<file path="config.mk">
export PLATFORM = asap7
export DESIGN_NAME = yuv422_fb_writer_flat
export DESIGN_NICKNAME = d
export VERILOG_FILES = /design/src/rtl/yuv422_fb_pkg.sv /design/src/rtl/yuv422_fb_writer_if.sv /design/src/rtl/yuv422_fb_writer.sv /design/src/flat_wrapper.sv
export SDC_FILE = /design/constraint.sdc
export NUM_CORES = 1
export LEC_CHECK = 0
export BUFFER_PORTS_ARGS = -buffer_cell BUFx2_ASAP7_75t_R
export CELL_PAD_IN_SITES_DETAIL_PLACEMENT = 2
export CELL_PAD_IN_SITES_GLOBAL_PLACEMENT = 2
export CORE_MARGIN = 1.2
export CORE_UTILIZATION = 34
export CORNER = TC
export DETAILED_ROUTE_END_ITERATION = 8
export GPL_TIMING_DRIVEN = 1
export PLACE_DENSITY_LB_ADDON = 0.12
export SYNTH_ARGS = -nofsm -noshare
export SYNTH_HDL_FRONTEND = slang
export SYNTH_SLANG_ARGS = --single-unit
</file>
<file path="constraint.sdc">
# times in ps, capacitances in fF
create_clock -name clk_i -period 247 [get_ports clk_i]
set_input_delay 61.75 -clock clk_i [delete_from_list [all_inputs] [get_ports clk_i]]
set_output_delay 61.75 -clock clk_i [all_outputs]
set_load 1 [all_outputs]
</file>
<file path="src/rtl/yuv422_fb_pkg.sv">
// Shared types for the YUV422 framebuffer: pixel/word types, writer FSM states, pixel-pair packing.
package yuv422_fb_pkg;

  localparam int unsigned PIXEL_W = 16;
  localparam int unsigned WORD_W  = 32;

  typedef logic [PIXEL_W-1:0] pixel_t;
  typedef logic [WORD_W-1:0]  word_t;

  typedef enum logic [1:0] {
    IDLE = 2'd0,
    LO   = 2'd1,
    HI   = 2'd2,
    FULL = 2'd3
  } wr_state_e;

  // First pixel lands in the low half so 16-bit reads at 2n / 2n+1 see pixel order.
  function automatic word_t pack_word(input pixel_t hi, input pixel_t lo);
    return {hi, lo};
  endfunction

endpackage

</file>
<file path="src/rtl/yuv422_fb_writer_if.sv">
// Pixel stream in / RAM write port out of the framebuffer writer; master = source side, slave = writer.
interface yuv422_fb_writer_if
  import yuv422_fb_pkg::*;
#(
  parameter int unsigned LINES = 16
);

  localparam int unsigned AW = $clog2(LINES);

  logic          sof_i;
  pixel_t        px_d_i;
  logic          px_valid_i;
  logic          px_ready_o;
  logic          eof_i;
  logic [AW-1:0] wr_addr_o;
  word_t         wr_d_o;
  logic          wr_en_o;
  logic          busy_o;
  logic          frame_done_o;

  modport master (
    output sof_i, px_d_i, px_valid_i, eof_i,
    input  px_ready_o, wr_addr_o, wr_d_o, wr_en_o, busy_o, frame_done_o
  );

  modport slave (
    input  sof_i, px_d_i, px_valid_i, eof_i,
    output px_ready_o, wr_addr_o, wr_d_o, wr_en_o, busy_o, frame_done_o
  );

endinterface

</file>
<file path="src/rtl/yuv422_fb_writer.sv">
// Packs a 16-bit YUV422 pixel stream into 32-bit framebuffer words with a registered RAM write port.
// Build option YUV_FB_WR_ODD_FLUSH_EN: flush a trailing odd pixel as {16'h0000, pixel} instead of dropping it.
module yuv422_fb_writer
  import yuv422_fb_pkg::*;
#(
  parameter int unsigned LINES = 16
) (
  input logic              clk_i,
  input logic              rst_i,
  yuv422_fb_writer_if.slave bus
);

  localparam int unsigned AW   = $clog2(LINES);
  localparam logic [AW-1:0] LAST = AW'(LINES - 1);

  wr_state_e     state, state_nxt;
  logic [AW-1:0] word_cnt, word_cnt_nxt;
  pixel_t        hold, hold_nxt;
  logic [AW-1:0] wr_addr_nxt;
  word_t         wr_d_nxt;
  logic          wr_en_nxt;
  logic          done_nxt;
  logic          accept;

  assign accept = bus.px_valid_i && bus.px_ready_o;

  // Next-state and next-output decode; sof overrides everything, including eof.
  always_comb begin
    state_nxt    = state;
    word_cnt_nxt = word_cnt;
    hold_nxt     = hold;
    wr_addr_nxt  = bus.wr_addr_o;
    wr_d_nxt     = bus.wr_d_o;
    wr_en_nxt    = 1'b0;
    done_nxt     = 1'b0;

    if (bus.sof_i) begin
      word_cnt_nxt = '0;
      if (accept) begin
        hold_nxt  = bus.px_d_i;
        state_nxt = HI;
      end else begin
        hold_nxt  = '0;
        state_nxt = LO;
      end
    end else begin
      case (state)
        LO: begin
          if (accept) begin
            if (bus.eof_i) begin
              done_nxt  = 1'b1;
              state_nxt = IDLE;
`ifdef YUV_FB_WR_ODD_FLUSH_EN
              wr_en_nxt   = 1'b1;
              wr_addr_nxt = word_cnt;
              wr_d_nxt    = pack_word(pixel_t'(0), bus.px_d_i);
              if (word_cnt == LAST) state_nxt = FULL;
`endif
            end else begin
              hold_nxt  = bus.px_d_i;
              state_nxt = HI;
            end
          end
        end
        HI: begin
          if (accept) begin
            wr_en_nxt   = 1'b1;
            wr_addr_nxt = word_cnt;
            wr_d_nxt    = pack_word(bus.px_d_i, hold);
            hold_nxt    = '0;
            if (bus.eof_i) begin
              done_nxt  = 1'b1;
              state_nxt = IDLE;
            end else if (word_cnt == LAST) begin
              done_nxt  = 1'b1;
              state_nxt = FULL;
            end else begin
              word_cnt_nxt = word_cnt + AW'(1);
              state_nxt    = LO;
            end
          end
        end
        default: ;
      endcase
    end
  end

  // State and output registers; ready/busy follow the next state so they stay purely registered.
  always_ff @(posedge clk_i or posedge rst_i) begin
    if (rst_i) begin
      state            <= IDLE;
      word_cnt         <= '0;
      hold             <= '0;
      bus.wr_addr_o    <= '0;
      bus.wr_d_o       <= '0;
      bus.wr_en_o      <= 1'b0;
      bus.frame_done_o <= 1'b0;
      bus.px_ready_o   <= 1'b0;
      bus.busy_o       <= 1'b0;
    end else begin
      state            <= state_nxt;
      word_cnt         <= word_cnt_nxt;
      hold             <= hold_nxt;
      bus.wr_addr_o    <= wr_addr_nxt;
      bus.wr_d_o       <= wr_d_nxt;
      bus.wr_en_o      <= wr_en_nxt;
      bus.frame_done_o <= done_nxt;
      bus.px_ready_o   <= (state_nxt == LO) || (state_nxt == HI);
      bus.busy_o       <= (state_nxt == LO) || (state_nxt == HI);
    end
  end

endmodule
</file>
<file path="src/flat_wrapper.sv">
// flat-port wrapper written by rule: the top's interface ports become plain ports
module yuv422_fb_writer_flat import yuv422_fb_pkg::*;
#(
  parameter int unsigned LINES = 16
)
  (clk_i, rst_i, bus_sof_i, bus_px_d_i, bus_px_valid_i, bus_eof_i, bus_px_ready_o, bus_wr_addr_o, bus_wr_d_o, bus_wr_en_o, bus_busy_o, bus_frame_done_o);
  yuv422_fb_writer_if #(.LINES(LINES)) bus_i ();
  input logic clk_i;
  input logic rst_i;
  input wire logic [$bits(bus_i.sof_i)-1:0] bus_sof_i;
  input wire logic [$bits(bus_i.px_d_i)-1:0] bus_px_d_i;
  input wire logic [$bits(bus_i.px_valid_i)-1:0] bus_px_valid_i;
  input wire logic [$bits(bus_i.eof_i)-1:0] bus_eof_i;
  output wire logic [$bits(bus_i.px_ready_o)-1:0] bus_px_ready_o;
  output wire logic [$bits(bus_i.wr_addr_o)-1:0] bus_wr_addr_o;
  output wire logic [$bits(bus_i.wr_d_o)-1:0] bus_wr_d_o;
  output wire logic [$bits(bus_i.wr_en_o)-1:0] bus_wr_en_o;
  output wire logic [$bits(bus_i.busy_o)-1:0] bus_busy_o;
  output wire logic [$bits(bus_i.frame_done_o)-1:0] bus_frame_done_o;
  assign bus_i.sof_i = bus_sof_i;
  assign bus_i.px_d_i = bus_px_d_i;
  assign bus_i.px_valid_i = bus_px_valid_i;
  assign bus_i.eof_i = bus_eof_i;
  assign bus_px_ready_o = bus_i.px_ready_o;
  assign bus_wr_addr_o = bus_i.wr_addr_o;
  assign bus_wr_d_o = bus_i.wr_d_o;
  assign bus_wr_en_o = bus_i.wr_en_o;
  assign bus_busy_o = bus_i.busy_o;
  assign bus_frame_done_o = bus_i.frame_done_o;
  yuv422_fb_writer #(.LINES(LINES)) u_core (.clk_i(clk_i), .rst_i(rst_i), .bus(bus_i));
endmodule
</file>
### Word-level counts from Yosys, hierarchy flattened

Index checks and enable logic that the tools add are counted.
W data, S select, Z words.

* add/subtract/negate cells: 1
* equal/unequal tests: 10
* multiplexer cells: 29
* bitwise operators: 1
* reduce and logical (&&, ||, !) cells: 8

Operators by type and width (count)
* $mux W16: 5
* $pmux W16 S2: 1
* $mux W4: 5
* $mux W2: 7
* $mux W1: 9
* $reduce_and A4 Y1: 2
* $ne A3 B2 Y1 const B: 2
* $add A4 B1 Y4 const B: 1
* $eq A2 B1 Y1 const B: 2
* $eq A2 B2 Y1 const B: 2
* $eq A4 B4 Y1 const B: 1
* $ne A2 B2 Y1 const B: 2
* $pmux W2 S2: 1
* $reduce_bool A2 Y1: 2
* $ne A3 B3 Y1 const B: 1
* $reduce_and A3 Y1: 1
* $reduce_bool A3 Y1: 1
* $pmux W1 S2: 1
* $logic_and A1 B1 Y1: 1
* $logic_or A1 B1 Y1: 1
* $not A1 Y1: 1

* bits in registers: 61
* input port bits: 21
* output and inout port bits: 40
* word-level logic and storage cells: 57

### Longest topological paths before layout

Gate-level depths: netlist of run 1.

* depth in word-level cells: 8
* depth in mapped cells: 6

### Worst setup path before layout of run 1

No wires, ideal clock.

* path type: register to register
* start point: reg u_core.state[0]
* end point: reg, netlist name u_core.bus.wr_d_o[10]
* setup time: 18.8 ps
* arrival: 220.2 ps
* path slack: 8.0 ps
* stages on the path, launching flop included: 7
* path through: DFFASRHQNx1 -> INVx3 -> OR5x1 -> BUFx6f -> BUFx6f -> NAND2x1 -> OA21x2

* cells in the longest elaborated chain, start to end: 2

Ends and longest elaborated chain
* start: declaration: line yuv422_fb_writer.sv:16 `wr_state_e state, state_nxt;`
* start signal: assignment: line yuv422_fb_writer.sv:101 `state <= state_nxt;`
* $eq A2 B2 Y1: line yuv422_fb_writer.sv:47 `case (state)`
* $reduce_and A3 Y1 (no source line)

Every way passes these cells.
A chain may end at the register's enable or synchronous reset.

### Final worst setup path of run 1

* start point: reg u_core.state[0]
* end point: reg, netlist name u_core.bus.wr_d_o[8]

* cells in the longest elaborated chain, start to end: 2

Ends and longest elaborated chain (line)
* $eq A2 B2 Y1: yuv422_fb_writer.sv:47
* $reduce_and A3 Y1 (no source line)

Every way passes these cells.

==> impl.org, run 1 <==
** Clock network
- The clock reaches the later pin of the worst-skew pair after 61 ps.
- Cts bufs inserted :: 9
- CTS Root Buffer Type :: BUFx4_ASAP7_75t_R
- Clock slew seen by the registers of the worst setup and hold paths :: 21 ps
- TritonCTS built the clock tree.
- The clock net in this run drives a total of 61 sinks.
- Maximum level of the CTS H-tree :: 3
- Max Buffers Root-to-Sink :: 2
- # hold bufs at CTS :: 0

** Min path
- The min-delay analysis places its worst path in the category in -> async.

** Route
- Average wire length per cell after detail routing :: 1.82 um
- Dividing the detail-routed via count by the number of cells gives 5.88.
- In the final routing, the length of wire on M2 measures 358 um.
- WL M3 :: 413 um
- Total number of vias :: 2847
- In this run, the number of DRC markers left after iteration 0 of detailed routing was 103.
- The detail route stage leaves a number of antenna-violating nets equal to 0.
- The routed design uses 69 um of M4 wire.
- Summed over all layers, the routed wires come to 881 um.
- After detailed routing, the number of remaining DRC violations is 0.
- Drt first pass iters :: 4

** Timing
- Final hold analysis gives a worst-case slack of 19.5 ps.
- On the final layout, the worst clock skew is 3.88 ps.
- Setup-violating endpoint count in the final report :: 0
- The count of endpoints failing hold in the final timing report came to 0.
- Highest attainable clock frequency :: 4090 MHz
- RSZ-0062 raised after global routing :: yes
- Relative slew margins :: 0.681
- Number of slew-limit violations in the final report :: 0
- Dividing the final minimum period by the clock period gives 0.990.
- Fin crit period :: 245 ps
- At the pin with the least slew margin, the transition time is 102 ps.

** Setup path
- Across all register-to-register paths, the minimum setup slack is 2 ps.
- The setup path with the least slack is of type reg -> reg.
- Arrival time reported for the critical path endpoint :: 288 ps
- At the worst endpoint, the required time is 291 ps.
- Critical-path top delay cell :: DFFASRHQNx1_ASAP7_75t_R
- Worst-path fanout max :: 26
- The largest single stage delay on the critical path is 70 ps.
- The critical path contains buffers and inverters numbering 2 combined.
- Critical Path Start Type :: register
- Type of element capturing the critical path :: register
- The kind of cell with the highest combined delay along the critical path is simple AND/OR/NAND/NOR gates.
- Walking the worst path, the cells encountered are INVx3, OR5x1, BUFx6f, NAND2x1, OA21x2.

** Global route
- For this run the aggregate overflow at the end of global routing stands at 0.
- Global router's overall resource usage :: 0.0620
- Largest net degree at the start of global routing :: 27
- The number of global-route vias before repair came to 2864.
- Global-route wire length before repair :: 1420 um

** Floorplan
- Measured along the x axis, the die boundary spans 13.3 um.
- Number of top-level pins :: 61
- The core region is 114 um^2.
- Full die area :: 177 um^2
- For this configuration, the core starts out at a cell density of 0.355.
- Number of rows created at floorplan :: 39
- Die height :: 13.3 um

** Synth
- Of the synthesized area, sequential elements account for 0.571.
- Yosys cell types :: 28
- Seq cells post-synth :: 61
- Mean area per synthesized cell :: 0.156 um^2
- Warnings from Yosys :: 1
- Synthesis handed over a netlist of 260 instances.
- The mapped netlist covers 40.5 um^2.

** Power
- For this design the ratio of total power to cell area is 21400 nW/um^2.
- Worst IR drop on VDD :: 8.34 mV
- Leak pwr :: 35.9 nW

** Final layout
- Measured on the finished design, the core utilization comes to 0.459.
- Finished layout cell area :: 52.4 um^2
- Share of final-layout standard cells stronger than drive strength 1 :: 0.448
- Fill cell count :: 777
- Compared with the post-synthesis result, the final layout area differs by 29.4%.
- # diodes :: 0
- Total number of nets in the final design :: 422

** Run status
- Result of the run :: finished, final reports clean

** Place
- Instance area after placement :: 50.1 um^2
- Final Wtd Congestion :: 0.515
- Buffers placed on the I/O ports in this run total 60.
- Summed over all nets, the half-perimeter wirelength after detailed placement is 626 um.

** Run
- Across the run, the number of max-cap violations was 0.
cell type report:
class | instances | area [um^2] | share of cell area
Clock inverter | 4 | 0.321 | 0.00612
Clock buffer | 12 | 1.53 | 0.0292
Tap cell | 78 | 2.27 | 0.0434
Multi-Input combinational cell | 121 | 12.7 | 0.242
Sequential cell | 61 | 23.1 | 0.441
Timing Repair Buffer | 85 | 6.94 | 0.132
Tie cell | 61 | 2.67 | 0.0509
Inverter | 61 | 2.83 | 0.0539
Timing Repair inverter | 1 | 0.0875 | 0.00167
kinds of logic after synthesis:
family,Yosys count,synth area share
buffers and inverters,77,0.116
AOI/OAI and AO/OA,67,0.193
DFF,61,0.571
and+or+nand+nor,54,0.119
other,1,0.00108
placed cells by master, fill, tap and decap left out, types with 9 or more instances in the layout:
master                    n
INVx1_ASAP7_75t_R        56
AO33x2_ASAP7_75t_R       16
NAND2x1_ASAP7_75t_R      17
OR2x2_ASAP7_75t_R        18
BUFx4_ASAP7_75t_R         9
OA21x2_ASAP7_75t_R       33
DFFASRHQNx1_ASAP7_75t_R  61
TIEHIx1_ASAP7_75t_R      61
BUFx2_ASAP7_75t_R        58
BUFx3_ASAP7_75t_R        21
state kept, by name, indices dropped and copies added (netlist names):
| name | count |
|---|---|
| u_core.bus.wr_addr_o | 4 |
| u_core.state | 2 |
| u_core.bus.wr_d_o | 32 |
| u_core.bus.frame_done_o | 1 |
| u_core.hold | 16 |
| u_core.word_cnt | 4 |
| u_core.bus.wr_en_o | 1 |
| u_core.bus.px_ready_o | 1 |
metal layers:
| metal | global-route usage | vias to the layer above | share of wire |
|---|---|---|---|
| M1 | - | 1070 | - |
| M2 | 0.135 | 1608 | 0.41 |
| M3 | 0.118 | 125 | 0.47 |
| M4 | 0.0262 | 44 | 0.078 |
| M5 | 0.0258 | 0 | 0.044 |
| M6 | 0 | 0 | 0 |
| M7 | 0 | - | 0 |
repair_timing:
action                                  4_1_cts  5_1_grt
hold endpoints to repair                      0        0
setup buffers                                 2        1
endpoints found under the setup margin       34       27
resized for setup                             3        5
cloned                                        0        1
pin swaps                                     1        1
cells in the mapped netlist, drive strengths merged:
master,count,area (um^2)
INV,61,2.77
OAI21,6,0.700
AOI21,6,0.700
NOR2,2,0.175
AND3,5,0.437
TIEHI,1,0.0437
AO21,1,0.0875
AO221,1,0.146
BUF,16,1.92
AO32,1,0.117
AND2,5,0.437
OA211,2,0.233
OR2,18,1.57
AO33,16,2.33
OA21,33,3.37
NAND2,17,1.49
OR3,2,0.175
DFFASRHQN,61,23.1
OA33,1,0.146
OR4,2,0.204
OR5,3,0.350
stage by stage:
stage               setup TNS [ps]  setup WS [ps]  cells  total power, mW
CTS                              0           2.11    482             1.13
detailed placement            -223          -15.2    464            0.897
global placement              -164          -9.63    464            0.892
floorplan                        0           8.02    320            0.750
global route                 -25.0          -4.01    484             1.17
finish                           0           2.38    484             1.12
report_power, final:
| part | internal (mW) | switching (mW) |
|---|---|---|
| Clock | 0.123 | 0.110 |
| Sequential | 0.414 | 0.0531 |
| Combinational | 0.239 | 0.185 |
| Total | 0.775 | 0.348 |
final timing paths:
| kind | startpoint | endpoint | depth (start not counted) |
|---|---|---|---|
| max in group asynchronous | rst_i | u_core.bus.wr_d_o[27]$_DFFE_PP0P_ | 3 |
| setup / recovery | u_core.state[0]$_DFF_PP0_ | u_core.bus.wr_d_o[8]$_DFFE_PP0P_ | 5 |
| setup reg to reg | u_core.state[0]$_DFF_PP0_ | u_core.bus.wr_d_o[8]$_DFFE_PP0P_ | 5 |
| hold / removal | rst_i | u_core.hold[4]$_DFFE_PP0P_ | 2 |
| min in group clk_i | bus_px_d_i[7] | u_core.hold[7]$_DFFE_PP0P_ | 2 |
| hold reg to reg | u_core.word_cnt[1]$_DFFE_PP0P_ | u_core.bus.wr_addr_o[1]$_DFFE_PP0P_ | 1 |
No activity file was read; power rests on OpenSTA's default activity.
==> inputs of run 2 (changes only) <==
--- a/config.mk
+++ b/config.mk
@@ -14,6 +14,7 @@
 export DETAILED_ROUTE_END_ITERATION = 8
 export GPL_TIMING_DRIVEN = 1
 export PLACE_DENSITY_LB_ADDON = 0.12
+export RECOVER_POWER = 100
 export SYNTH_ARGS = -nofsm -noshare
 export SYNTH_HDL_FRONTEND = slang
 export SYNTH_SLANG_ARGS = --single-unit
==> run 2 against run 1 <==
Fmax barely moved; utilization fell by 0.11 points; final area fell by 0.25%; die area did not move; sequential power barely moved; combinational power barely moved; wire length rose by 0.11%; register-to-register slack barely moved.
==> impl.org, run 2 (synthesized netlist as in run 1, its figures left out) <==
** Run status
- Result of the run :: finished, final reports clean

** Final layout
- Max reg flops :: 32
- Fill cell count :: 774
- For this run, the share of the core covered by cells in the final layout is 0.458.
- From synthesis to final layout, the design area changed by 29.1%.
- In the final layout, the share of cells above drive strength 1 is 0.446.
- Registers take 23.1 um^2.
- The largest registers in the layout are u_core.bus.wr_d_o: 32 flops, u_core.hold: 16 flops.
- At the end of the flow, the number of nets in the layout was 422.
- 0 antenna diodes ended up in the layout.
- Commonest non-fill, non-tap cell in the layout :: BUFx2_ASAP7_75t_R
- More flip-flops sit in one register than any other, and that register is u_core.bus.wr_d_o.
- Summing all multi-input logic gate instances after layout gives 12.7 um^2.
- Highest-count cells in the layout ignoring fill and taps :: BUFx2_ASAP7_75t_R (62), DFFASRHQNx1_ASAP7_75t_R (61), TIEHIx1_ASAP7_75t_R (61)

** Min path
- Hold/Removal Path Class :: in -> reg
- WHS Endpoint :: u_core.hold[7]$_DFFE_PP0P_
- Startpoint of the worst hold path :: bus_px_d_i[7]
- The worst hold path was traced through 2 stages.

** Power
- Share of power burned in the clock network :: 0.208
- After layout, the design draws a total of 1.12 mW.
- Sequential share of power :: 0.416
- Across the VDD grid, the largest voltage drop is 8.35 mV.
- Fraction of power spent switching nets :: 0.310
- Internal Dissipation :: 775 uW
- Pwr Density :: 21500 nW/um^2
- Leak pwr :: 35.7 nW
- Comb pwr share :: 0.376
- In this run the power spent charging and discharging nets is 348 uW.

** Clock network
- CTS Root Buffer Type :: BUFx4_ASAP7_75t_R
- Cts bufs inserted :: 9
- Clock slew seen by the registers of the worst setup and hold paths :: 21 ps
- # hold bufs at CTS :: 0
- Max Buffers Root-to-Sink :: 2
- TritonCTS built the clock tree.
- Maximum level of the CTS H-tree :: 3
- Clock latency on the worst-skew pair, taken at its later pin, is 61 ps.
- Sink Count :: 61

** Timing
- Setup repair after global routing could not meet its margin everywhere.
- Period utilisation layout :: 0.990
- Worst Skew :: 3.82 ps
- Transition time of the tightest slew-check pin :: 186 ps
- The worst path in the final design needs a cycle of 245 ps, including I/O delays and setup.
- Setup-violating endpoint count in the final report :: 0
- Number of slew-limit violations in the final report :: 0
- Number of failing hold endpoints at the final stage :: 0
- Headroom to the max-slew limit came out at 0.419.
- For this run, the top clock speed supported by timing is 4090 MHz.

** Setup path
- Cell depth of the worst flop-to-flop path :: 5
- Worst-path fanout max :: 26
- Worst r2r dst :: u_core.bus.wr_d_o[8]$_DFFE_PP0P_
- The worst setup path is captured at a register.
- Classification of the worst setup path :: reg -> reg
- Arrival time reported for the critical path endpoint :: 288 ps
- Critical Path Start Type :: register
- Setup slack, reg-to-reg :: 2 ps
- The worst register-to-register path begins at u_core.state[0]$_DFF_PP0_.
- Critical path required time :: 291 ps

** Route
- Average wire length per cell after detail routing :: 1.82 um
- Total number of vias :: 2839
- Sum of routed wire length over all layers :: 882 um
- The detailed router put a total of 357 um of wire on M2.
- After detailed routing, the number of remaining DRC violations is 0.
- First-iteration detailed-routing DRC count :: 103
- Total length of routed M4 wires :: 69 um
- Via-to-Cell Ratio :: 5.87
- Drt first pass iters :: 4
- After detailed routing, the M3 layer carries 416 um of wire.
- The detail route stage leaves a number of antenna-violating nets equal to 0.

** Floorplan
- Die span in x :: 13.3 um
- Starting density of the core :: 0.355
- Number of top-level pins :: 61
- Full die area :: 177 um^2
- Die height :: 13.3 um
- After floorplanning, the core was divided into 39 placement rows.
- Placeable core area :: 114 um^2

** Global route
- For this run, the total global-route usage over all layers was measured as 0.0620.
- The first global-routing pass estimated 1420 um of wire.
- Via count of the first global-routing pass :: 2864
- Entering global routing, the biggest net connects 27 pins.
- Total grt overflow :: 0

** Place
- Final Wtd Congestion :: 0.515
- The wire-length estimate of the detail-placed layout is 626 um.
- In this run the tool buffered the top-level ports with 60 buffer cells.

** Run
- Across the run, the number of max-cap violations was 0.
==> run 2: changes by cell type in the layout (fill, tap and decap cells not counted) <==
cell,previous run,this run
BUFx2_ASAP7_75t_R,58,62
BUFx3_ASAP7_75t_R,21,18
BUFx6f_ASAP7_75t_R,6,5
INVx1_ASAP7_75t_R,56,57
INVx2_ASAP7_75t_R,2,1
==> run 2: how the worst max path moves through the flow <==
stage	start	slack, ps	endpoint
5_1_grt	u_core.state[0]$_DFF_PP0_	-4	u_core.bus.wr_d_o[8]$_DFFE_PP0P_
6_report	u_core.state[0]$_DFF_PP0_	2	u_core.bus.wr_d_o[8]$_DFFE_PP0P_
3_3_place_gp	bus_px_valid_i	-10	u_core.bus.wr_d_o[7]$_DFFE_PP0P_
2_1_floorplan	u_core.state[0]$_DFF_PP0_	8	u_core.bus.wr_d_o[10]$_DFFE_PP0P_
3_5_place_dp	bus_px_valid_i	-15	u_core.bus.wr_d_o[8]$_DFFE_PP0P_
4_1_cts	u_core.bus.px_ready_o$_DFF_PP0_	2	bus_px_ready_o
==> run 2: area by class of cell <==
type	count	share of cell area
Clock buffer	12	0.0293
Sequential cell	61	0.442
Clock inverter	4	0.00613
Tie cell	61	0.0510
Inverter	61	0.0538
Timing Repair Buffer	85	0.130
Multi-Input combinational cell	121	0.242
Tap cell	78	0.0435
Timing Repair inverter	1	0.00167
==> run 2: per-layer routing <==
metal	GRT usage	part of all wire
M2	0.135	0.40
M4	0.0262	0.078
M7	0	0
M5	0.0258	0.044
M3	0.118	0.47
M6	0	0
==> run 2: power by group through the flow <==
stage | logic (mW) | registers [mW] | clock network, mW
3_3_place_gp | 0.416 | 0.475 | 0
2_1_floorplan | 0.281 | 0.469 | 0
6_report | 0.422 | 0.467 | 0.233
5_1_grt | 0.452 | 0.474 | 0.248
3_5_place_dp | 0.421 | 0.476 | 0
4_1_cts | 0.427 | 0.469 | 0.239
==> run 2: timing repair <==
action,4_1_cts,5_1_grt
pin swaps,1,1
gates cloned,0,1
setup buffers,2,1
resized for setup,3,5
endpoints found under the setup margin,34,27
==> run 2: critical path, cell delays in order, from the launching register on <==
cell and delay [ps]:
DFFASRHQNx1_ASAP7_75t_R 70, INVx3_ASAP7_75t_R 12, OR5x1_ASAP7_75t_R 61, BUFx6f_ASAP7_75t_R 35
NAND2x1_ASAP7_75t_R 18, OA21x2_ASAP7_75t_R 23
==> run 2: stage by stage <==
stage | hold slack [ps] | TNS [ps] | cells | worst slack (ps) | area [um^2]
final | 27.1 | 0 | 484 | 2.46 | 52.3
after global routing | 21.8 | -24.6 | 484 | -4.01 | 52.3
after CTS | 19.0 | 0 | 482 | 2.11 | 52.2
after detailed placement | 67.5 | -223 | 464 | -15.2 | 50.1
after global placement | 67.0 | -164 | 464 | -9.63 | 50.1
after floorplan | 56.4 | 0 | 320 | 8.02 | 43.2
==> inputs of run 3 (changes only) <==
==> constraint.sdc (replaced) <==
# times in ps, capacitances in fF
create_clock -name clk_i -period 247 [get_ports clk_i]
set_input_delay 61.75 -clock clk_i [delete_from_list [all_inputs] [get_ports clk_i]]
set_output_delay 61.75 -clock clk_i [all_outputs]
set_load 0.5 [all_outputs]
==> run 3 against run 2 <==
Sequential share of layout area hardly changed; clock power hardly changed; critical path depth stayed put; setup slack stayed put; critical path type unchanged; largest cell class unchanged; largest power group unchanged.
==> impl.org, run 3 (synthesized netlist as in run 1, its figures left out) <==
** Timing
- Worst Skew :: 3.82 ps
- Relative slew margins :: 0.419
- Fin crit period :: 245 ps
- The count of pins over their slew limit came to 0.
- Setup violations remaining at the end of the flow were counted as 0.
- Worst Hold Slack :: 27.1 ps
- Number of failing hold endpoints at the final stage :: 0
- Highest attainable clock frequency :: 4090 MHz
- RSZ-0062 raised after global routing :: yes
- For the pin with the worst max-slew slack, the measured transition is 186 ps.
- Period utilisation layout :: 0.990

** Floorplan
- Die span in x :: 13.3 um
- Number of top-level pins :: 61
- The total area inside the core boundary comes to 114 um^2.
- From bottom edge to top edge, the die measures 13.3 um.
- The initial utilization of the core area, before any placement, comes to 0.355.
- The initialized floorplan defines 39 standard-cell rows.
- Full die area :: 177 um^2

** Final layout
- The number of antenna diodes in the final layout is 0.
- Measured on the finished design, the core utilization comes to 0.458.
- Register name with the most flops :: u_core.bus.wr_d_o
- Area added between synthesis and finish :: 29.0%
- Share of final-layout standard cells stronger than drive strength 1 :: 0.446
- Biggest regs :: u_core.bus.wr_d_o: 32 flops, u_core.hold: 16 flops
- Filler-free cell count of the finished design :: 484
- The top cell types in the final layout, fill and taps aside, are BUFx2_ASAP7_75t_R (63), DFFASRHQNx1_ASAP7_75t_R (61), TIEHIx1_ASAP7_75t_R (61).
- The net count of the finished layout is 422.
- Finished layout cell area :: 52.3 um^2
- Commonest non-fill, non-tap cell in the layout :: BUFx2_ASAP7_75t_R
- The register with the most flip-flops in the layout has 32 of them.

** Route
- First-iteration detailed-routing DRC count :: 103
- Once detail routing completed, the nets flagged for antenna violations numbered 0.
- The first TritonRoute pass finished after 4 iterations.
- Across all layers, the routed design uses 2839 vias.
- Sum of routed wire length over all layers :: 882 um
- Dividing the detail-routed wire length by the instance count gives 1.82 um.
- Remaining DRCs :: 0
- Using the TritonRoute via totals, the vias-per-cell ratio works out to 5.87.

** Global route
- Global routing finished with a remaining overflow of 0.
- Entering global routing, the biggest net connects 27 pins.
- Across every metal layer, demand over resource in global routing totals 0.0620.
- Via count of the first global-routing pass :: 2864
- The first global-routing pass estimated 1420 um of wire.

** Setup path
- The worst setup path is captured at a register.
- Crit-path cells :: INVx3, OR5x1, BUFx6f, NAND2x1, OA21x2
- The kind of cell with the highest combined delay along the critical path is simple AND/OR/NAND/NOR gates.
- Worst Path Buf+Inv :: 2
- Critical path required time :: 291 ps
- Worst-path fanout max :: 26
- Arrival time reported for the critical path endpoint :: 288 ps
- The critical path is of the reg -> reg type.
- Critical-path top delay cell :: DFFASRHQNx1_ASAP7_75t_R
- The largest single stage delay on the critical path is 70 ps.
- The worst setup path is launched from a register.

** Power
- Worst IR drop on VDD :: 8.18 mV
- For this design the static power due to leakage is 35.6 nW.
- The completed layout was analyzed and its total power is 1.10 mW.
- Pwr Density :: 21100 nW/um^2

** Clock network
- Max Buffers Root-to-Sink :: 2
- Clock tree synthesis inserted a total of 9 buffers.
- Clock-pin slew was measured on the worst setup and hold paths at 21 ps.
- TritonCTS clock tree :: done
- The clock drives 61 sinks.
- The tree is rooted in a BUFx4_ASAP7_75t_R.
- Worst skew pair latency :: 61 ps
- Maximum level of the CTS H-tree :: 3

** Place
- DP HPWL :: 626 um
- The number of placed instances, taps included, is 464.
- After detailed placement, the total cell area comes to 50.1 um^2.
- Final Wtd Congestion :: 0.515
- Input/output buffers :: 60

** Run status
- The run finished with clean final reports.

** Run
- Number of max-capacitance violations reported :: 0

** Min path
- The tightest min-delay check is of the in -> reg type.
run 3: cell types whose count changed in the layout (fill, tap and decap cells not counted):
cell / change
BUFx2_ASAP7_75t_R: +1
BUFx3_ASAP7_75t_R: -1
run 3: final timing paths:
check / depth (start not counted) / slack, ps / from / end
worst min-delay path: 2 / 27 / bus_px_d_i[7] / u_core.hold[7]$_DFFE_PP0P_
max in group asynchronous: 3 / 88 / rst_i / u_core.word_cnt[0]$_DFFE_PP0P_
worst min register to register: 1 / 66 / u_core.word_cnt[1]$_DFFE_PP0P_ / u_core.bus.wr_addr_o[1]$_DFFE_PP0P_
worst max register to register: 5 / 2 / u_core.state[0]$_DFF_PP0_ / u_core.bus.wr_d_o[8]$_DFFE_PP0P_
worst max-delay path: 5 / 2 / u_core.state[0]$_DFF_PP0_ / u_core.bus.wr_d_o[8]$_DFFE_PP0P_
min in group asynchronous: 2 / 42 / rst_i / u_core.hold[4]$_DFFE_PP0P_
run 3: worst reg2reg max path: stages (launching register included):
cell	delay (ps)
DFFASRHQNx1_ASAP7_75t_R	70
INVx3_ASAP7_75t_R	12
OR5x1_ASAP7_75t_R	61
BUFx6f_ASAP7_75t_R	35
NAND2x1_ASAP7_75t_R	25
OA21x2_ASAP7_75t_R	23
run 3: layout make-up:
type / instances / area (um^2)
inverter: 61 / 2.81
timing repair inverter: 1 / 0.0875
sequential: 61 / 23.1
tie: 61 / 2.67
clock buffer: 12 / 1.53
clock inverter: 4 / 0.321
multi-input combinational: 121 / 12.7
timing repair buffer: 85 / 6.81
fill: 772 / 62.0
tap: 78 / 2.27
run 3: repair_timing:
item                                    CTS  global route
setup buffers                             2             1
endpoints found under the setup margin   34            27
pin swaps                                 1             1
resized for setup                         3             5
hold endpoints to repair                  0             0
cloned                                    0             1
hold buffers                              0             0
run 3: routing by layer:
layer  vias up  wire (um)  track usage  part of all wire
M1        1070          -            -                 -
M2        1603        357        0.135              0.40
M3         122        416        0.118              0.47
M4          44         69       0.0262             0.078
M5           0         39       0.0258             0.044
M6           0          0            0                 0
M7           -          0            0                 0
run 3: stage by stage:
stage | worst slack (ps) | TNS (ps)
2_1_floorplan | 8.02 | 0
3_3_place_gp | -9.63 | -164
3_5_place_dp | -15.2 | -223
4_1_cts | 2.53 | 0
5_1_grt | -4.01 | -28.8
6_report | 2.46 | 0
run 3: power breakdown:
| group | internal [mW] | switching (mW) | leakage, nW |
|---|---|---|---|
| registers | 0.414 | 0.0530 | 10.6 |
| clock network | 0.123 | 0.111 | 2.35 |
| logic | 0.236 | 0.167 | 22.7 |
